**src/rtl/uart_rx_pkg.sv**
```systemverilog
// Shared types for the UART receive path.
//   rx_state_e  : receiver FSM states (also exported on the debug port)
//   PAR_*       : parity-mode encodings of the 'parity' input
//   rx_entry_t  : one receive FIFO entry {data, parity_err, frame_err, break_det}
//   maj3        : 2-of-3 majority used for the bit vote
package uart_rx_pkg;

  localparam int unsigned PKG_DATA_W = 9;  // widest frame any instance may carry

  typedef enum logic [2:0] {
    ST_IDLE   = 3'd0,
    ST_START  = 3'd1,
    ST_DATA   = 3'd2,
    ST_PARITY = 3'd3,
    ST_STOP1  = 3'd4,
    ST_STOP2  = 3'd5
  } rx_state_e;

  // parity[1]=0 means no parity bit, whatever parity[0] holds
  localparam logic [1:0] PAR_NONE = 2'b00;
  localparam logic [1:0] PAR_EVEN = 2'b10;
  localparam logic [1:0] PAR_ODD  = 2'b11;

  typedef struct packed {
    logic [PKG_DATA_W-1:0] data;
    logic                  parity_err;
    logic                  frame_err;
    logic                  break_det;
  } rx_entry_t;

  function automatic logic maj3(input logic a, input logic b, input logic c);
    return (a & b) | (a & c) | (b & c);
  endfunction

endpackage

```
**src/rtl/uart_rx_fifo.sv**
```systemverilog
// First-word-fall-through FIFO holding completed receive frames.
//   PCLK, PRESETn : clock, asynchronous active-low reset
//   push_i/push_data_i : write request and entry
//   pop_i         : consumer pop (ignored when empty)
//   head_o        : entry at the head (meaningful only when !empty_o)
//   empty_o       : FIFO holds no entries
//   drop_o        : push refused because the FIFO is full and not popping
module uart_rx_fifo #(
  parameter int unsigned WIDTH = 12,
  parameter int unsigned DEPTH = 4
) (
  input  logic             PCLK,
  input  logic             PRESETn,
  input  logic             push_i,
  input  logic [WIDTH-1:0] push_data_i,
  input  logic             pop_i,
  output logic [WIDTH-1:0] head_o,
  output logic             empty_o,
  output logic             drop_o
);

  localparam int unsigned AW = (DEPTH > 1) ? $clog2(DEPTH) : 1;

  // One extra pointer bit distinguishes full from empty; pointers wrap
  // naturally because DEPTH is a power of two.
  logic [AW:0]      wr_q, rd_q;
  logic [WIDTH-1:0] mem_q [DEPTH];
  logic             full, pop_ok, push_ok;

  assign empty_o = (wr_q == rd_q);
  assign full    = (wr_q[AW] != rd_q[AW]) && (wr_q[AW-1:0] == rd_q[AW-1:0]);
  assign pop_ok  = pop_i && !empty_o;
  // A pop in the same cycle frees the slot, so a full FIFO can still accept.
  assign push_ok = push_i && (!full || pop_ok);
  assign drop_o  = push_i && !push_ok;
  assign head_o  = mem_q[rd_q[AW-1:0]];

  always_ff @(posedge PCLK or negedge PRESETn) begin
    if (!PRESETn) begin
      wr_q <= '0;
      rd_q <= '0;
    end else begin
      if (push_ok) wr_q <= wr_q + 1'b1;
      if (pop_ok)  rd_q <= rd_q + 1'b1;
    end
  end

  always_ff @(posedge PCLK) begin
    if (push_ok) mem_q[wr_q[AW-1:0]] <= push_data_i;
  end

endmodule

```
**src/rtl/uart_rx_framer.sv**
```systemverilog
// UART receiver: oversampled start detection, 3-sample majority vote per
// bit, optional parity, one or two stop bits, break detection, and a small
// receive FIFO with overrun reporting.
//   PCLK, PRESETn   : clock, asynchronous active-low reset
//   rx_tick         : oversample enable (OVERSAMPLE pulses per bit)
//   RX              : asynchronous serial line, idle high
//   rx_en           : receiver enable; dropping it aborts a frame
//   frame_length, parity, stop_bit : frame format, latched at start
//   rx_data, rx_valid, rx_ready    : FIFO head and pop handshake
//   parity_err, frame_err, break_det : status of the FIFO head
//   overrun         : one-cycle pulse when a completed frame is dropped
//   state_dbg       : current receiver FSM state
//
// Handshake: an entry is consumed on a rising PCLK edge where rx_valid and
// rx_ready are both high; rx_valid never depends on rx_ready.
module uart_rx_framer
  import uart_rx_pkg::*;
#(
  parameter int unsigned DATA_MAX   = 9,
  parameter int unsigned OVERSAMPLE = 16,
  parameter int unsigned FIFO_DEPTH = 4
) (
  input  logic                PCLK,
  input  logic                PRESETn,
  input  logic                rx_tick,
  input  logic                RX,
  input  logic                rx_en,
  input  logic [3:0]          frame_length,
  input  logic [1:0]          parity,
  input  logic                stop_bit,
  output logic [DATA_MAX-1:0] rx_data,
  output logic                rx_valid,
  input  logic                rx_ready,
  output logic                parity_err,
  output logic                frame_err,
  output logic                break_det,
  output logic                overrun,
  output rx_state_e           state_dbg
);

  localparam int unsigned TCW = $clog2(OVERSAMPLE);
  localparam logic [TCW-1:0] TICK_LAST = TCW'(OVERSAMPLE - 1);
  localparam logic [TCW-1:0] TICK_S0   = TCW'(OVERSAMPLE / 2 - 1);
  localparam logic [TCW-1:0] TICK_S1   = TCW'(OVERSAMPLE / 2);
  localparam logic [TCW-1:0] TICK_VOTE = TCW'(OVERSAMPLE / 2 + 1);

  rx_state_e           state_q, state_d;
  logic [TCW-1:0]      tick_cnt_q, tick_cnt_d, tick_idx;
  logic [3:0]          bit_cnt_q, bit_cnt_d, len_q, len_d;
  logic [DATA_MAX-1:0] data_q, data_d;
  logic [1:0]          par_q, par_d, smp_q, smp_d, sync_ok_q;
  logic                two_stop_q, two_stop_d, par_bit_q, par_bit_d;
  logic                perr_q, perr_d, ferr_q, ferr_d, brk_q, brk_d;
  logic                armed_q, armed_d, rx_s1_q, rx_s2_q, overrun_q;
  logic                rx_sync, vote, push, drop, fifo_empty;
  rx_entry_t           push_entry, head_entry;

  assign rx_sync = rx_s2_q;
  // Index of the tick being processed now within the current bit.
  assign tick_idx = (tick_cnt_q == TICK_LAST) ? '0 : tick_cnt_q + 1'b1;
  assign vote = maj3(smp_q[0], smp_q[1], rx_sync);

  always_comb begin
    state_d    = state_q;
    tick_cnt_d = tick_cnt_q;
    bit_cnt_d  = bit_cnt_q;
    data_d     = data_q;
    len_d      = len_q;
    par_d      = par_q;
    two_stop_d = two_stop_q;
    smp_d      = smp_q;
    par_bit_d  = par_bit_q;
    perr_d     = perr_q;
    ferr_d     = ferr_q;
    brk_d      = brk_q;
    push       = 1'b0;
    // A start is only accepted after the line has been seen high, so a line
    // that is low out of reset or still low after a break is not a new frame.
    armed_d    = armed_q | (sync_ok_q[1] & rx_sync);

    if (state_q != ST_IDLE && !rx_en) begin
      state_d = ST_IDLE;
    end else if (state_q == ST_IDLE) begin
      if (rx_tick && rx_en && armed_q && !rx_sync) begin
        state_d    = ST_START;
        tick_cnt_d = '0;
        bit_cnt_d  = '0;
        data_d     = '0;
        par_bit_d  = 1'b0;
        perr_d     = 1'b0;
        ferr_d     = 1'b0;
        brk_d      = 1'b0;
        armed_d    = 1'b0;
        par_d      = parity;
        two_stop_d = stop_bit;
        if (frame_length < 4'd5)                len_d = 4'd5;
        else if (frame_length > 4'(DATA_MAX))   len_d = 4'(DATA_MAX);
        else                                    len_d = frame_length;
      end
    end else if (rx_tick) begin
      tick_cnt_d = tick_idx;
      if (tick_idx == TICK_S0) smp_d[0] = rx_sync;
      if (tick_idx == TICK_S1) smp_d[1] = rx_sync;
      case (state_q)
        ST_START: begin
          if (tick_idx == TICK_VOTE && vote) state_d = ST_IDLE;  // false start
          else if (tick_idx == TICK_LAST)    state_d = ST_DATA;
        end
        ST_DATA: begin
          if (tick_idx == TICK_VOTE) data_d = data_q | (DATA_MAX'(vote) << bit_cnt_q);
          if (tick_idx == TICK_LAST) begin
            if (bit_cnt_q == 4'(len_q - 4'd1)) state_d = par_q[1] ? ST_PARITY : ST_STOP1;
            else                               bit_cnt_d = bit_cnt_q + 4'd1;
          end
        end
        ST_PARITY: begin
          if (tick_idx == TICK_VOTE) begin
            par_bit_d = vote;
            // par_q[0] inverts the XOR for odd parity
            perr_d    = vote != ((^data_q) ^ par_q[0]);
          end
          if (tick_idx == TICK_LAST) state_d = ST_STOP1;
        end
        ST_STOP1: begin
          if (tick_idx == TICK_VOTE) begin
            ferr_d = !vote;
            brk_d  = (data_q == '0) && !par_bit_q && !vote;
            if (!two_stop_q) begin
              push    = 1'b1;
              state_d = ST_IDLE;
            end
          end else if (tick_idx == TICK_LAST && two_stop_q) begin
            state_d = ST_STOP2;
          end
        end
        ST_STOP2: begin
          if (tick_idx == TICK_VOTE) begin
            ferr_d  = ferr_q | !vote;
            push    = 1'b1;
            state_d = ST_IDLE;
          end
        end
        default: state_d = ST_IDLE;
      endcase
    end
  end

  always_comb begin
    push_entry            = '0;
    push_entry.data       = PKG_DATA_W'(data_q);
    push_entry.parity_err = perr_q;
    push_entry.frame_err  = ferr_d;
    push_entry.break_det  = brk_d;
  end

  always_ff @(posedge PCLK or negedge PRESETn) begin
    if (!PRESETn) begin
      state_q    <= ST_IDLE;
      tick_cnt_q <= '0;
      bit_cnt_q  <= '0;
      data_q     <= '0;
      len_q      <= '0;
      par_q      <= PAR_NONE;
      two_stop_q <= 1'b0;
      smp_q      <= '0;
      par_bit_q  <= 1'b0;
      perr_q     <= 1'b0;
      ferr_q     <= 1'b0;
      brk_q      <= 1'b0;
      armed_q    <= 1'b0;
      rx_s1_q    <= 1'b1;
      rx_s2_q    <= 1'b1;
      sync_ok_q  <= '0;
      overrun_q  <= 1'b0;
    end else begin
      state_q    <= state_d;
      tick_cnt_q <= tick_cnt_d;
      bit_cnt_q  <= bit_cnt_d;
      data_q     <= data_d;
      len_q      <= len_d;
      par_q      <= par_d;
      two_stop_q <= two_stop_d;
      smp_q      <= smp_d;
      par_bit_q  <= par_bit_d;
      perr_q     <= perr_d;
      ferr_q     <= ferr_d;
      brk_q      <= brk_d;
      armed_q    <= armed_d;
      rx_s1_q    <= RX;
      rx_s2_q    <= rx_s1_q;
      // Marks the synchroniser as holding real line samples, not reset values.
      sync_ok_q  <= {sync_ok_q[0], 1'b1};
      overrun_q  <= drop;
    end
  end

  uart_rx_fifo #(
    .WIDTH($bits(rx_entry_t)),
    .DEPTH(FIFO_DEPTH)
  ) u_fifo (
    .PCLK       (PCLK),
    .PRESETn    (PRESETn),
    .push_i     (push),
    .push_data_i(push_entry),
    .pop_i      (rx_ready),
    .head_o     (head_entry),
    .empty_o    (fifo_empty),
    .drop_o     (drop)
  );

  // Head fields are forced to zero while empty so outputs are clean after reset.
  assign rx_valid   = !fifo_empty;
  assign rx_data    = fifo_empty ? '0 : head_entry.data[DATA_MAX-1:0];
  assign parity_err = !fifo_empty && head_entry.parity_err;
  assign frame_err  = !fifo_empty && head_entry.frame_err;
  assign break_det  = !fifo_empty && head_entry.break_det;
  assign overrun    = overrun_q;
  assign state_dbg  = state_q;

endmodule

```
**config.mk**
```make
export PLATFORM = asap7
export DESIGN_NAME = uart_rx_framer
export DESIGN_NICKNAME = d
export VERILOG_FILES = /design/src/rtl/uart_rx_pkg.sv /design/src/rtl/uart_rx_fifo.sv /design/src/rtl/uart_rx_framer.sv
export SDC_FILE = /design/constraint.sdc
export NUM_CORES = 1
export LEC_CHECK = 0
export BUFFER_PORTS_ARGS = -buffer_cell BUFx2_ASAP7_75t_R
export CAP_MARGIN = 20
export CORE_UTILIZATION = 45
export CORNER = WC
export DETAILED_ROUTE_END_ITERATION = 16
export PLACE_DENSITY = 0.71
export SLEW_MARGIN = 20
export SYNTH_ARGS = -nofsm -noshare
export SYNTH_HDL_FRONTEND = slang
export SYNTH_SLANG_ARGS = --single-unit
```
**constraint.sdc**
```tcl
# times in ps, capacitances in fF
create_clock -name PCLK -period 1440 [get_ports PCLK]
set_clock_uncertainty 5 [all_clocks]
set_input_delay 144 -clock PCLK [delete_from_list [all_inputs] [get_ports PCLK]]
set_output_delay 144 -clock PCLK [all_outputs]
set_load 1 [all_outputs]
```
**asap7_excerpts/config.mk**
```make
# Some lines of asap7/config.mk
# The design's config.mk overrides what is set with ?=.
export DONT_USE_CELLS          = *x1p*_ASAP7* *xp*_ASAP7*
export DONT_USE_CELLS          += SDF* ICG*
export MIN_ROUTING_LAYER       ?= M2
export MIN_CLK_ROUTING_LAYER   ?= M4
export MAX_ROUTING_LAYER       ?= M7
```
**asap7_excerpts/tech.lef**
```lef
# Some lines of asap7/lef/asap7_tech_1x_201209.lef
LAYER M1
  TYPE ROUTING ;
  DIRECTION VERTICAL ;
  PITCH 0.036 ;
  WIDTH 0.018 ;
END M1
LAYER M2
  TYPE ROUTING ;
  DIRECTION HORIZONTAL ;
  WIDTH 0.018 ;
  PITCH 0.045 0.036 ;
END M2
LAYER M3
  TYPE ROUTING ;
  DIRECTION VERTICAL ;
  PITCH 0.036 ;
  WIDTH 0.018 ;
END M3
LAYER M4
  TYPE ROUTING ;
  DIRECTION HORIZONTAL ;
  PITCH 0.048 ;
  WIDTH 0.024 ;
END M4
LAYER M5
  TYPE ROUTING ;
  DIRECTION VERTICAL ;
  PITCH 0.048 ;
  WIDTH 0.024 ;
END M5
LAYER M6
  TYPE ROUTING ;
  DIRECTION HORIZONTAL ;
  PITCH 0.064 ;
  WIDTH 0.032 ;
END M6
LAYER M7
  TYPE ROUTING ;
  DIRECTION VERTICAL ;
  PITCH 0.064 ;
  WIDTH 0.032 ;
  TYPE ROUTING ;
  DIRECTION VERTICAL ;
END M7
# Some lines of asap7/lef/asap7sc7p5t_28_R_1x_220121a.lef
SITE asap7sc7p5t
  CLASS CORE ;
  SIZE 0.054 BY 0.270 ;
END asap7sc7p5t
```
**asap7_excerpts/setRC.tcl**
```tcl
# Some lines of asap7/setRC.tcl
# kohm/um and fF/um, for estimates until the routed wires are extracted.
set_layer_rc -layer M2 -resistance 4.62311E-02 -capacitance 1.84542E-01
set_layer_rc -layer M3 -resistance 3.63251E-02 -capacitance 1.53955E-01
set_layer_rc -layer M4 -resistance 2.03083E-02 -capacitance 1.89434E-01
set_layer_rc -layer M5 -resistance 1.93005E-02 -capacitance 1.71593E-01
set_layer_rc -layer M6 -resistance 1.18619E-02 -capacitance 1.76146E-01
set_layer_rc -layer M7 -resistance 1.25311E-02 -capacitance 1.47030E-01
set_wire_rc -signal -resistance 3.23151E-02 -capacitance 1.73323E-01
set_wire_rc -clock -resistance 5.13971E-02 -capacitance 1.44549E-01
```
**asap7_excerpts/cells.lib**
```liberty
/* Excerpt of the cell library that the flow read, with its values unchanged. It holds, for a
   selection of cell families, the type with the most instances after synthesis (run 1). Some cells
   of the worst setup path after layout (run 1) are included. Some of that path's arcs have their
   delay table, with only the index points near the path's slews and loads. Of an arc's conditions,
   only those that set its delay on the path are kept. The other tables are samples, cut to their
   first index points. All files have the units and conditions of the first. Other cells, attributes
   and tables are omitted. */
/* asap7/lib/NLDM/asap7sc7p5t_INVBUF_RVT_SS_nldm_220122.lib.gz */
library (asap7sc7p5t_INVBUF_RVT_SS_nldm_211120) {
  delay_model : table_lookup;
  capacitive_load_unit (1,ff);
  leakage_power_unit : "1pW";
  time_unit : "1ps";
  voltage_unit : "1V";
  nom_temperature : 100;
  nom_voltage : 0.63;
  operating_conditions (PVT_0P63V_100C) {
    process : 1;
    temperature : 100;
    voltage : 0.63;
  }
  lu_table_template (delay_template_7x7_x1) {
    variable_1 : input_net_transition;
    variable_2 : total_output_net_capacitance;
  }
  cell (BUFx2_ASAP7_75t_R) {
    area : 0.0729;
    pin (Y) {
      direction : output;
      function : "A";
      timing () {
        related_pin : "A";
        timing_sense : positive_unate;
        timing_type : combinational;
        cell_rise (delay_template_7x7_x1) {
          index_1 ("160, 320");
          index_2 ("11.52, 23.04, 46.08");
          values ( \
            "95.437, 132.318, 205.994", \
            "115.442, 152.355, 226.391" \
          );
        }
        cell_fall (delay_template_7x7_x1) {
          index_1 ("10, 20");
          index_2 ("1.44, 2.88");
          values ( \
            "29.3422, 33.9744", \
            "32.9584, 37.607" \
          );
        }
      }
    }
    pin (A) {
      direction : input;
      capacitance : 0.5065;
    }
  }
  cell (INVx1_ASAP7_75t_R) {
    area : 0.04374;
    leakage_power () {
      value : 707.158;
    }
    pin (Y) {
      direction : output;
      function : "!A";
    }
    pin (A) {
      direction : input;
      capacitance : 0.578766;
    }
  }
}
/* asap7/lib/NLDM/asap7sc7p5t_OA_RVT_SS_nldm_211120.lib.gz */
library (asap7sc7p5t_OA_RVT_SS_nldm_211120) {
  lu_table_template (delay_template_7x7_x1) {
    variable_1 : input_net_transition;
    variable_2 : total_output_net_capacitance;
  }
  power_lut_template (power_template_7x7_x1) {
    variable_1 : input_transition_time;
    variable_2 : total_output_net_capacitance;
  }
  cell (OA211x2_ASAP7_75t_R) {
    area : 0.11664;
    pin (Y) {
      direction : output;
      function : "(A1 * B * C) + (A2 * B * C)";
      timing () {
        related_pin : "B";
        timing_sense : positive_unate;
        timing_type : combinational;
        when : "(A1 * A2 * C)";
        cell_fall (delay_template_7x7_x1) {
          index_1 ("40, 80");
          index_2 ("1.44, 2.88");
          values ( \
            "64.5959, 70.8144", \
            "79.7972, 85.8514" \
          );
        }
      }
    }
    pin (A1) {
      direction : input;
      capacitance : 0.452518;
    }
    pin (A2) {
      direction : input;
      capacitance : 0.481403;
    }
    pin (B) {
      direction : input;
      capacitance : 0.364942;
    }
    pin (C) {
      direction : input;
      capacitance : 0.375156;
    }
  }
  cell (OA21x2_ASAP7_75t_R) {
    area : 0.10206;
    leakage_power () {
      value : 2495.68;
    }
    pin (Y) {
      direction : output;
      function : "(A1 * B) + (A2 * B)";
      timing () {
        related_pin : "A2";
        timing_sense : positive_unate;
        timing_type : combinational;
        cell_fall (delay_template_7x7_x1) {
          index_1 ("10, 20, 40, 80");
          index_2 ("1.44, 2.88, 5.76");
          values ( \
            "37.5115, 42.8057, 51.4947", \
            "40.2472, 45.5464, 54.2292", \
            "46.4492, 51.7218, 60.1648", \
            "56.8295, 62.3002, 71.2346" \
          );
        }
      }
      internal_power () {
        related_pin : "B";
        when : "(!A1 * A2)";
        rise_power (power_template_7x7_x1) {
          index_1 ("5, 10");
          index_2 ("1.44, 2.88, 5.76");
          values ( \
            "0.137654, 0.143701, 0.149335", \
            "0.135728, 0.141562, 0.147293" \
          );
        }
      }
    }
    pin (A1) {
      direction : input;
      capacitance : 0.513005;
    }
    pin (A2) {
      direction : input;
      capacitance : 0.542924;
    }
    pin (B) {
      direction : input;
      capacitance : 0.531608;
    }
  }
}
/* asap7/lib/NLDM/asap7sc7p5t_SEQ_RVT_SS_nldm_220123.lib */
library (asap7sc7p5t_SEQ_RVT_SS_nldm_220123) {
  lu_table_template (delay_template_7x7) {
    variable_1 : input_net_transition;
    variable_2 : total_output_net_capacitance;
  }
  cell (DFFASRHQNx1_ASAP7_75t_R) {
    area : 0.37908;
    pin (QN) {
      direction : output;
      function : "IQN";
      timing () {
        related_pin : "CLK";
        timing_sense : non_unate;
        timing_type : rising_edge;
        cell_rise (delay_template_7x7) {
          index_1 ("40, 80, 160");
          index_2 ("5.76, 11.52, 23.04");
          values ( \
            "131.846, 170.7, 245.036", \
            "142.748, 181.592, 255.913", \
            "158.144, 196.988, 271.286" \
          );
        }
      }
    }
    pin (CLK) {
      direction : input;
      capacitance : 0.433982;
    }
    pin (D) {
      direction : input;
      capacitance : 0.527811;
    }
    pin (RESETN) {
      direction : input;
      capacitance : 0.704025;
    }
    pin (SETN) {
      direction : input;
      capacitance : 1.02641;
    }
    ff (IQN,IQNN) {
      clear : "!SETN";
      clocked_on : "CLK";
      next_state : "!D";
      preset : "!RESETN";
    }
  }
}
/* asap7/lib/NLDM/asap7sc7p5t_SIMPLE_RVT_SS_nldm_211120.lib.gz */
library (asap7sc7p5t_SIMPLE_RVT_SS_nldm_211120) {
  lu_table_template (delay_template_7x7_x1) {
    variable_1 : input_net_transition;
    variable_2 : total_output_net_capacitance;
  }
  power_lut_template (power_template_7x7_x1) {
    variable_1 : input_transition_time;
    variable_2 : total_output_net_capacitance;
  }
  cell (NAND2x1_ASAP7_75t_R) {
    area : 0.08748;
    leakage_power () {
      value : 1019.9;
    }
    pin (Y) {
      direction : output;
      function : "(!A) + (!B)";
      timing () {
        related_pin : "B";
        timing_sense : negative_unate;
        timing_type : combinational;
        cell_fall (delay_template_7x7_x1) {
          index_1 ("160, 320");
          index_2 ("0.72, 1.44, 2.88");
          values ( \
            "28.3729, 38.0318, 53.0942", \
            "34.65, 47.8183, 68.7592" \
          );
        }
      }
      internal_power () {
        related_pin : "B";
        rise_power (power_template_7x7_x1) {
          index_1 ("5, 10");
          index_2 ("0.72, 1.44, 2.88");
          values ( \
            "0.154834, 0.159677, 0.1632", \
            "0.148475, 0.154539, 0.158739" \
          );
        }
      }
    }
    pin (A) {
      direction : input;
      capacitance : 0.924899;
    }
    pin (B) {
      direction : input;
      capacitance : 0.924444;
    }
  }
}
```
[Use of the excerpt's cells after synthesis (run 1)]
Instances and area
  NAND2x1: number 73, total area 6.386 sq um
  OA21x2: number 64, total area 6.532 sq um
  INVx1: number 62, total area 2.712 sq um
  DFFASRHQNx1: number 45, total area 17.059 sq um
  OA211x2: number 28, total area 3.266 sq um
  BUFx2: number 26, total area 1.895 sq um
  types not in the excerpt (30): number 235, total area 35.182 sq um
  all cells: number 533, total area 73.031 sq um

[Slew, load and delay along the final worst setup path (run 1)]
Loads are pin plus wire capacitance. Wire resistance can move a delay away from a plain table lookup.
Start of the path
  path type: reg-to-output
  clock arrival at the launching flip-flop: 96.7 ps
Arc by arc
  DFFASRHQNx1: timing arc CLK->QN, transitions rise->rise, input wire delay 0.0 ps, input slew 41.6 ps, fanout 20, output load 15.16 fF, arc delay 193.2 ps
  BUFx2: timing arc A->Y, transitions rise->rise, input wire delay 3.1 ps, input slew 240.7 ps, fanout 32, output load 24.93 fF, arc delay 145.6 ps
  NAND2x1: timing arc B->Y, transitions rise->fall, input wire delay 6.6 ps, input slew 196.3 ps, fanout 1, output load 0.61 fF, arc delay 28.1 ps
  OA211x2: timing arc B->Y, transitions fall->fall, input wire delay 0.1 ps, input slew 40.5 ps, fanout 1, output load 0.62 fF, arc delay 61.3 ps
  OA21x2: timing arc A2->Y, transitions fall->fall, input wire delay 0.0 ps, input slew 22.5 ps, fanout 1, output load 0.56 fF, arc delay 37.8 ps
  BUFx2: timing arc A->Y, transitions fall->fall, input wire delay 0.0 ps, input slew 14.5 ps, fanout 1, output load 1.17 fF, arc delay 30.1 ps
End of the path
  data arrival time: 602.5 ps
  data required time: 1291.0 ps
  path slack: 688.5 ps

==> impl_metrics.env, run 1 <==
export IMPL_tightest_slew_ps=241
export IMPL_critPathCaptureType="output port"
export IMPL_boundaryPins=30
export IMPL_path_max_fanout=32
export IMPL_postCtsHoldBufs=0
export IMPL_power_density_nw_per_um2=2380
export IMPL_p_int_mw=0.122
export IMPL_area_delta_synth_final_pct=7.31
export IMPL_r2r_slack_ps=828
export IMPL_yosysSeqAreaShare_pct=42.5
export IMPL_reg2reg_from="u_fifo.rd_q[1]"
export IMPL_min_path_type="input pin to register"
export IMPL_dp_hpwl_um=917
export IMPL_routed_wl_um=1250
export IMPL_core_area_um2=158
export IMPL_comb_power_share_pct=41.0
export IMPL_fin_area_um2=78.4
export IMPL_cap_violations=0
export IMPL_p_leak_nw=893
export IMPL_drtIter0Drc=174
export IMPL_netlist_area_leader_share_pct=23.4
export IMPL_status="finished clean"
export IMPL_cp_start_kind="register"
export IMPL_post_drt_via_cell_ratio=6.77
export IMPL_p_seq_share_pct=38.9
export IMPL_track_usage_pct=7.36
export IMPL_whs_endpoint="rx_s1_q"
export IMPL_grt_pass1_vias=4237
export IMPL_num_rows=46
export IMPL_path_class="register to output port"
export IMPL_antenna_cells=0
export IMPL_clkPwrFrac_pct=20.1
export IMPL_hold_depth=1
export IMPL_synthCells=533
export IMPL_required_ps=1291
export IMPL_cts_buffer_depth=2
export IMPL_synthArstFlopShare_pct=48.4
export IMPL_ys_ff_latch=93
export IMPL_grt_setup_unrepaired="false"
export IMPL_wl_per_cell_um=1.83
export IMPL_final_common_cell="NAND2x1"
export IMPL_reg2regPathDepth=6
export IMPL_dr_total_vias=4605
export IMPL_seqCellArea_um2=31.1
export IMPL_layout_common_cells="NAND2x1 (73), OA21x2 (64), INVx1 (62), DFFHQNx1 (48), TIEHIx1 (46)"
export IMPL_ys_flop_type="DFFHQNx1"
export IMPL_final_max_slew_viol_count=0
export IMPL_grt_max_degree=33
export IMPL_insertion_delay_ps=98
export IMPL_synth_area_um2=73.0
export IMPL_placed_cells=664
export IMPL_multi_input_area_um2=35.5
export IMPL_cts_root_buffer="BUFx4"
export IMPL_yosys_top_cells_area="DFFASRHQNx1 (23%), DFFHQNx1 (19%), OA21x2 (8.9%), NAND2x1 (8.7%), OA211x2 (4.5%)"
export IMPL_final_setup_viol_count=0
export IMPL_wl_m3_um=611
export IMPL_dieArea_um2=217
export IMPL_die_x_um=14.7
export IMPL_period_minus_slack_ps=752
export IMPL_p_total_mw=0.186
export IMPL_vdd_drop_max_v=0.000664
export IMPL_gp_congestion=0.549
export IMPL_layout_cells_non_filler=680
export IMPL_placed_cell_area_um2=76.3
export IMPL_max_freq_mhz=1330
export IMPL_yosysWarnings=1
export IMPL_nFillCells=818
export IMPL_max_slew_margin_pct=24.8
export IMPL_cts_clk_slew_worst_paths_ps=42
export IMPL_die_h_um=14.7
export IMPL_start_util_pct=46.3
export IMPL_cts_inserted_buffers=9
export IMPL_io_buffers=29
export IMPL_cts_max_level=3
export IMPL_switchingPower_mw=0.0637
export IMPL_swShare_pct=34.2
export IMPL_ant_nets=0
export IMPL_fin_nets=596
export IMPL_wl_m2_um=524
export IMPL_drive_above_1_share_pct=33.3
export IMPL_postCtsSetupBuffers=0
export IMPL_critPathArrivalTime_ps=603
export IMPL_cts_resized=0
export IMPL_synth_distinct_cells=36
export IMPL_route_m4_wl_um=89
export IMPL_r2r_end="u_fifo.mem_q[0][4]"
export IMPL_synth_largest_area_cell="DFFASRHQNx1"
export IMPL_tns_ps=0
export IMPL_min_from="RX"
export IMPL_final_hold_viol_count=0
export IMPL_grt_overflow=0
export IMPL_grt_pass1_wl_um=2030
export IMPL_firstDrtPassIters=4
export IMPL_cts_sinks=93
export IMPL_drcViolationCount=0
export IMPL_cts_tree="done"
export IMPL_syn_area_per_cell_um2=0.137
export IMPL_post_route_period_util_pct=52.2
-- power by group through the flow --
stage / sequential [mW] / clock (mW) / combinational (mW)
final: 0.0725 / 0.0374 / 0.0763
after global routing: 0.0734 / 0.0395 / 0.0802
after CTS: 0.0727 / 0.0378 / 0.0766
after detailed placement: 0.0748 / 0 / 0.0764
after global placement: 0.0744 / 0 / 0.0755
after floorplan: 0.0678 / 0 / 0.0718
-- worst max-delay path by stage --
| stage | startpoint | cells after the start | slack [ps] | end |
|---|---|---|---|---|
| after floorplan | rx_s2_q | 7 | 945 | state_dbg[1] |
| after global routing | u_fifo.rd_q[1] | 5 | 662 | rx_data[5] |
| final | u_fifo.rd_q[1] | 5 | 688 | rx_data[5] |
| after CTS | u_fifo.rd_q[1] | 5 | 686 | rx_data[5] |
| after global placement | u_fifo.rd_q[1] | 5 | 815 | rx_data[1] |
| after detailed placement | u_fifo.rd_q[1] | 5 | 802 | rx_data[5] |
-- per-layer routing --
metal | share of wire (%) | GRT usage, % | vias to the layer above
M6 | 0 | 0 | 0
M1 | - | - | 1825
M3 | 49 | 14.4 | 173
M4 | 7.1 | 2.80 | 21
M7 | 0 | 0 | -
M2 | 42 | 17.1 | 2586
M5 | 1.6 | 1.66 | 0
-- stage by stage --
stage,hold WS (ps),setup slack (ps),utilization [%]
floorplan,62.2,945,-
global placement,63.0,815,48.4
detailed placement,62.7,802,48.4
CTS,32.8,686,49.7
global route,26.5,662,49.7
finish,37.5,688,49.7
-- critical path: stages (launching register included) --
cell and delay, ps:
DFFASRHQNx1 193, BUFx2 146, NAND2x1 28, OA211x2 61, OA21x2 38, BUFx2 30
-- layout make-up --
| cell class | count | share of cell area [%] |
|---|---|---|
| multi-input cells | 339 | 45.3 |
| flip-flops and latches | 93 | 39.6 |
| inverters | 63 | 3.53 |
| well taps | 92 | 3.42 |
| repair buffers | 31 | 2.88 |
| tie cells | 46 | 2.57 |
| clock buffers | 12 | 1.92 |
| clock inverters | 4 | 0.726 |
-- sequential cells by signal, indices dropped and copies added, names as in the netlist, 3 cells and up --
| name | flops |
|---|---|
| u_fifo.rd_q | 3 |
| u_fifo.wr_q | 3 |
| data_q | 9 |
| u_fifo.mem_q | 48 |
| tick_cnt_q | 4 |
| state_dbg | 3 |
| len_q | 4 |
| bit_cnt_q | 4 |
-- cell families (layout without fill, tap and decap cells) --
| family | count (synthesis) | in the layout | synth area share, % |
|---|---|---|---|
| flops | 93 | 93 | 42.5 |
| compound gates | 146 | 146 | 21.4 |
| fa+ha+maj | 1 | 1 | 0.180 |
| xor+xnor | 23 | 23 | 5.05 |
| other cells | 1 | 46 | 0.0599 |
| simple gates | 169 | 169 | 22.0 |
| buf+inv | 100 | 110 | 8.78 |
-- synth_stat cells, types with 9 or more instances --
cell type     n
BUFx2        26
OR3x1         9
NAND2x1      73
OA21x2       64
XNOR2x2      17
OA211x2      28
AO21x1       20
AND2x2       17
DFFHQNx1     48
AND4x1       11
AND3x1       23
DFFASRHQNx1  45
NOR2x1       12
AOI21x1      22
INVx1        62
Note: power is estimated with default switching activity, not from simulation.
==> inputs of run 2 (changes only) <==
--- a/config.mk
+++ b/config.mk
@@ -5,6 +5,7 @@
 export SDC_FILE = /design/constraint.sdc
 export NUM_CORES = 1
 export LEC_CHECK = 0
+export ABC_AREA = 1
 export BUFFER_PORTS_ARGS = -buffer_cell BUFx2_ASAP7_75t_R
 export CAP_MARGIN = 20
 export CORE_UTILIZATION = 45
==> constraint.sdc (replaced) <==
# times in ps, capacitances in fF
create_clock -name PCLK -period 700 [get_ports PCLK]
set_clock_uncertainty 5 [all_clocks]
set_input_delay 70 -clock PCLK [delete_from_list [all_inputs] [get_ports PCLK]]
set_output_delay 70 -clock PCLK [all_outputs]
set_load 1 [all_outputs]
==> impl_metrics.env, run 2 <==
export IMPL_num_rows=49
export IMPL_clkPwrFrac_pct=17.0
export IMPL_p_seq_share_pct=34.3
export IMPL_die_x_um=15.4
export IMPL_synth_area_um2=80.7
export IMPL_grt_max_degree=26
export IMPL_post_synth_top_count_cell="INVx1"
export IMPL_swShare_pct=40.9
export IMPL_synthArstFlopShare_pct=48.4
export IMPL_fin_area_um2=88.1
export IMPL_synthCells=608
export IMPL_tightest_slew_ps=195
export IMPL_synth_common_cells="INVx1 (98), NAND2x1 (62), OAI21x1 (62), OA21x2 (52), DFFHQNx1 (48)"
export IMPL_placed_cell_area_um2=84.9
export IMPL_insertion_delay_ps=97
export IMPL_final_common_cell="INVx1"
export IMPL_status="finished clean"
export IMPL_core_area_um2=176
export IMPL_switchingPower_mw=0.201
export IMPL_synth_largest_area_cell="DFFASRHQNx1"
export IMPL_synth_distinct_cells=37
export IMPL_grt_overflow=0
export IMPL_gp_congestion=0.540
export IMPL_drtIter0Drc=86
export IMPL_path_max_fanout=17
export IMPL_max_freq_mhz=1550
export IMPL_postCtsSetupBuffers=0
export IMPL_ys_flop_type="DFFHQNx1"
export IMPL_yosysSeqAreaShare_pct=38.5
export IMPL_cp_start_kind="register"
export IMPL_fin_nets=688
export IMPL_cts_root_buffer="BUFx4"
export IMPL_drive_above_1_share_pct=29.1
export IMPL_track_usage_pct=6.92
export IMPL_critPathArrivalTime_ps=572
export IMPL_period_minus_slack_ps=647
export IMPL_final_hold_viol_count=0
export IMPL_final_setup_viol_count=0
export IMPL_max_slew_margin_pct=39.0
export IMPL_path_class="register to output port"
export IMPL_critPathCaptureType="output port"
export IMPL_min_path_type="input pin to register"
export IMPL_largest_reg_flops=48
export IMPL_cts_inserted_buffers=9
export IMPL_final_max_slew_viol_count=0
export IMPL_antenna_cells=0
export IMPL_p_leak_nw=1020
export IMPL_cts_buffer_depth=2
export IMPL_p_int_mw=0.289
export IMPL_yosys_top_cells_area="DFFASRHQNx1 (21%), DFFHQNx1 (17%), OAI21x1 (9.0%), NAND2x1 (6.7%), OA21x2 (6.6%)"
export IMPL_syn_area_per_cell_um2=0.133
export IMPL_ys_ff_latch=93
export IMPL_die_h_um=15.4
export IMPL_comb_power_share_pct=48.8
export IMPL_cts_sinks=93
export IMPL_power_density_nw_per_um2=5570
export IMPL_grt_setup_unrepaired="false"
export IMPL_yosysWarnings=1
export IMPL_vdd_drop_max_v=0.00170
export IMPL_cts_tree="done"
export IMPL_grt_pass1_vias=4672
export IMPL_ant_nets=0
export IMPL_dp_hpwl_um=991
export IMPL_grt_pass1_wl_um=2190
export IMPL_cap_violations=0
export IMPL_drcViolationCount=0
export IMPL_netlist_area_leader_share_pct=21.1
export IMPL_dr_total_vias=4912
export IMPL_required_ps=625
export IMPL_start_util_pct=45.7
export IMPL_dieArea_um2=237
export IMPL_io_buffers=29
export IMPL_cts_max_level=3
export IMPL_routed_wl_um=1300
export IMPL_boundaryPins=30
export IMPL_post_drt_via_cell_ratio=6.31
export IMPL_post_route_period_util_pct=92.4
export IMPL_post_route_util_pct=49.9
export IMPL_wl_per_cell_um=1.67
export IMPL_cts_clk_slew_worst_paths_ps=44
export IMPL_area_delta_synth_final_pct=9.20
export IMPL_tns_ps=0
export IMPL_layout_common_cells="INVx1 (98), NAND2x1 (62), OAI21x1 (62), OA21x2 (52), DFFHQNx1 (48)"
export IMPL_firstDrtPassIters=4
run 2: changes by cell type after synthesis, sizes merged, moves of 12 or more:
cell	before	now
XNOR2	17	3
OA211	28	0
NOR2	12	42
OA21	64	52
OAI21	6	62
INV	63	103
AND3	26	11
XOR2	6	22
NAND2	74	91
run 2: per-stage QoR:
stage,worst slack (ps),cells,total power [mW],hold slack (ps)
finish,53.0,778,0.491,8.02
detailed placement,129,752,0.411,63.7
global route,21.9,778,0.511,2.56
CTS,24.0,775,0.493,2.48
floorplan,221,653,0.388,22.2
global placement,145,750,0.408,63.5
run 2: cell type report:
class                      count  area, um2
clock buffer                  12       1.63
clock inverter                 4      0.627
fill                         901       88.3
inverter                     103       4.64
multi-input combinational    374       41.2
sequential                    93       31.1
tap                           98       2.86
tie                           46       2.01
timing repair buffer          48       4.05
run 2: final timing paths:
path	startpoint	endpoint	slack, ps	depth (start not counted)
setup / recovery	u_fifo.rd_q[0]	rx_data[5]	53	6
hold / removal	frame_length[1]	len_q[1]	8	3
setup reg to reg	state_dbg[0]	bit_cnt_q[1]	123	8
hold reg to reg	rx_s1_q	rx_s2_q	63	1
max in group asynchronous	PRESETn	par_q[0]	515	3
min in group asynchronous	PRESETn	state_dbg[1]	13	2
run 2: kinds of logic (layout without fill, tap and decap cells):
logic type	Yosys count	count (layout)	synth area share, %
and+or+nand+nor	182	182	23.2
AOI/OAI and AO/OA	167	167	22.9
buffers and inverters	140	167	10.4
DFF	93	93	38.5
xor gates and xnor gates	25	25	4.97
other	1	46	0.0542
run 2: metal layers:
metal  global-route usage, %  routed length, um
M7                         0                  0
M6                         0                  0
M5                      1.56                 22
M4                      2.04                 75
M3                      14.2                660
M2                      15.8                539
run 2: timing repair:
action	CTS	global route
gates resized for setup	0	1
endpoints found under the setup margin	0	12
hold endpoints to repair	27	1
hold buffers	7	1
run 2: worst max-delay path, stage by stage, from the launching register on:
cell and delay (ps):
DFFASRHQNx1 105, BUFx2 70, INVx1 98, NOR2x2 70
AO22x1 58, OA21x2 37, BUFx2 30
run 2: power groups by stage:
stage          registers (mW)  logic (mW)  clock network [mW]
2_1_floorplan           0.153       0.234                   0
3_3_place_gp            0.172       0.235                   0
3_5_place_dp            0.173       0.238                   0
4_1_cts                 0.169       0.240              0.0846
5_1_grt                 0.171       0.253              0.0879
6_report                0.168       0.239              0.0834
==> inputs of run 3 (changes only) <==
--- a/config.mk
+++ b/config.mk
@@ -5,9 +5,8 @@
 export SDC_FILE = /design/constraint.sdc
 export NUM_CORES = 1
 export LEC_CHECK = 0
-export ABC_AREA = 1
 export BUFFER_PORTS_ARGS = -buffer_cell BUFx2_ASAP7_75t_R
-export CAP_MARGIN = 20
+export CAP_MARGIN = 15
 export CORE_UTILIZATION = 45
 export CORNER = WC
 export DETAILED_ROUTE_END_ITERATION = 16
==> impl_metrics.env, run 3 (synthesis results as in run 1) <==
export IMPL_status="finished clean"
export IMPL_placed_cells=665
export IMPL_final_setup_viol_count=0
export IMPL_p_leak_nw=891
export IMPL_grt_setup_unrepaired="false"
export IMPL_path_max_fanout=15
export IMPL_io_buffers=29
export IMPL_insertion_delay_ps=96
export IMPL_grt_pass1_vias=4231
export IMPL_grt_overflow=0
export IMPL_drive_above_1_share_pct=34.0
export IMPL_layout_cells_non_filler=686
export IMPL_cts_root_buffer="BUFx4"
export IMPL_dr_total_vias=4648
export IMPL_cp_slowest_cell="DFFASRHQNx1"
export IMPL_fin_nets=603
export IMPL_tightest_slew_ps=226
export IMPL_placed_cell_area_um2=76.4
export IMPL_dieArea_um2=217
export IMPL_ant_nets=0
export IMPL_whs_ps=10.3
export IMPL_postCtsSetupBuffers=0
export IMPL_largest_reg_flops=48
export IMPL_die_h_um=14.7
export IMPL_final_common_cell="NAND2x1"
export IMPL_required_ps=625
export IMPL_vdd_drop_max_v=0.00131
export IMPL_min_path_type="input pin to register"
export IMPL_p_total_mw=0.373
export IMPL_cts_tree="done"
export IMPL_post_drt_via_cell_ratio=6.78
export IMPL_drtIter0Drc=125
export IMPL_start_util_pct=46.3
export IMPL_drcViolationCount=0
export IMPL_antenna_cells=0
export IMPL_layout_common_cells="NAND2x1 (73), OA21x2 (64), INVx1 (62), DFFHQNx1 (48), TIEHIx1 (46)"
export IMPL_tns_ps=0
export IMPL_post_route_util_pct=49.7
export IMPL_cp_top_family="flip-flops"
export IMPL_timing_final_ws_setup_ps=109
export IMPL_area_delta_synth_final_pct=7.17
export IMPL_period_minus_slack_ps=591
export IMPL_worst_path_buf_inv=1
export IMPL_max_freq_mhz=1690
export IMPL_dp_hpwl_um=908
export IMPL_routed_wl_um=1250
export IMPL_max_stage_delay_ps=156
export IMPL_seqCellArea_um2=31.1
export IMPL_grt_max_degree=51
export IMPL_firstDrtPassIters=4
export IMPL_die_x_um=14.7
export IMPL_path_class="register to output port"
export IMPL_dp_slack_ps=138
export IMPL_core_area_um2=158
export IMPL_cap_violations=0
export IMPL_nFillCells=768
export IMPL_reg2reg_from="state_dbg[2]"
export IMPL_cts_clk_slew_worst_paths_ps=42
export IMPL_final_max_slew_viol_count=0
export IMPL_post_route_period_util_pct=84.4
export IMPL_r2r_slack_ps=128
export IMPL_whs_endpoint="state_dbg[2]"
export IMPL_gp_congestion=0.530
export IMPL_reg2regPathDepth=7
export IMPL_r2r_end="u_fifo.mem_q[0][3]"
export IMPL_cts_max_level=3
export IMPL_cts_inserted_buffers=9
export IMPL_path_cells="XOR2x2 > OR3x1 > OA21x2 > BUFx2"
export IMPL_min_from="rx_en"
export IMPL_power_density_nw_per_um2=4760
export IMPL_critPathArrivalTime_ps=516
export IMPL_wl_per_cell_um=1.83
export IMPL_final_hold_viol_count=0
export IMPL_hold_depth=2
export IMPL_track_usage_pct=7.34
export IMPL_multi_input_area_um2=35.5
export IMPL_critPathCaptureType="output port"
export IMPL_max_slew_margin_pct=29.3
export IMPL_num_rows=46
export IMPL_boundaryPins=30
export IMPL_cts_sinks=93
export IMPL_cp_start_kind="register"
export IMPL_fin_area_um2=78.3
export IMPL_cts_buffer_depth=2
export IMPL_grt_pass1_wl_um=2020
run 3: cell count changes in the layout (fill, tap and decap cells not counted), moves of 8 or more:
| cell | before | now |
|---|---|---|
| AO22x1 | 12 | 2 |
| AOI21x1 | 12 | 22 |
| OAI21x1 | 62 | 6 |
| XOR2x2 | 22 | 6 |
| NAND2x2 | 29 | 1 |
| INVx1 | 98 | 62 |
| OA21x2 | 52 | 64 |
| NOR2x1 | 36 | 12 |
| NAND3x1 | 8 | 0 |
| XNOR2x2 | 3 | 17 |
| NAND2x1 | 62 | 73 |
| AND3x1 | 11 | 23 |
| AND4x1 | 3 | 11 |
| OA211x2 | 0 | 28 |
run 3: report_power, final:
part           internal [mW]  switching (mW)
combinational         0.0903          0.0738
sequential             0.127          0.0164
clock                 0.0235          0.0413
run 3: area by class of cell:
cell class | instances | share of cell area (%)
multi-input combinational | 339 | 45.4
sequential | 93 | 39.7
timing repair buffer | 38 | 3.56
inverter | 63 | 3.54
tap | 92 | 3.43
tie | 46 | 2.57
clock buffer | 11 | 1.42
clock inverter | 4 | 0.428
run 3: how the worst max path moves through the flow:
stage / end / from / cells after the start
4_1_cts: rx_data[0] / u_fifo.wr_q[1] / 4
5_1_grt: rx_data[6] / u_fifo.wr_q[1] / 4
6_report: rx_data[6] / u_fifo.wr_q[1] / 4
3_5_place_dp: u_fifo.mem_q[0][6] / state_dbg[2] / 7
3_3_place_gp: u_fifo.mem_q[0][4] / state_dbg[2] / 7
2_1_floorplan: state_dbg[1] / rx_s2_q / 7
run 3: worst register-to-register path: stages, from the launching register on:
cell         delay [ps]
DFFASRHQNx1         158
NAND3x2              64
AND3x4               64
AND5x2               78
NAND2x1              23
OR2x2                84
NAND2x1              40
OA21x2               36
run 3: metal layers:
metal  GRT usage [%]  share of wire, %  routed length, um  up-vias
M1                 -                 -                  -     1838
M2              16.5                40                507     2597
M3              15.0                50                631      198
M4              2.95               8.1                102       15
M5              1.29              0.96                 12        0
M6                 0                 0                  0        0
M7                 0                 0                  0        -
run 3: timing repair:
action,4_1_cts,5_1_grt
endpoints found under the hold margin,21,3
hold buffers,5,1
resized for setup,0,0
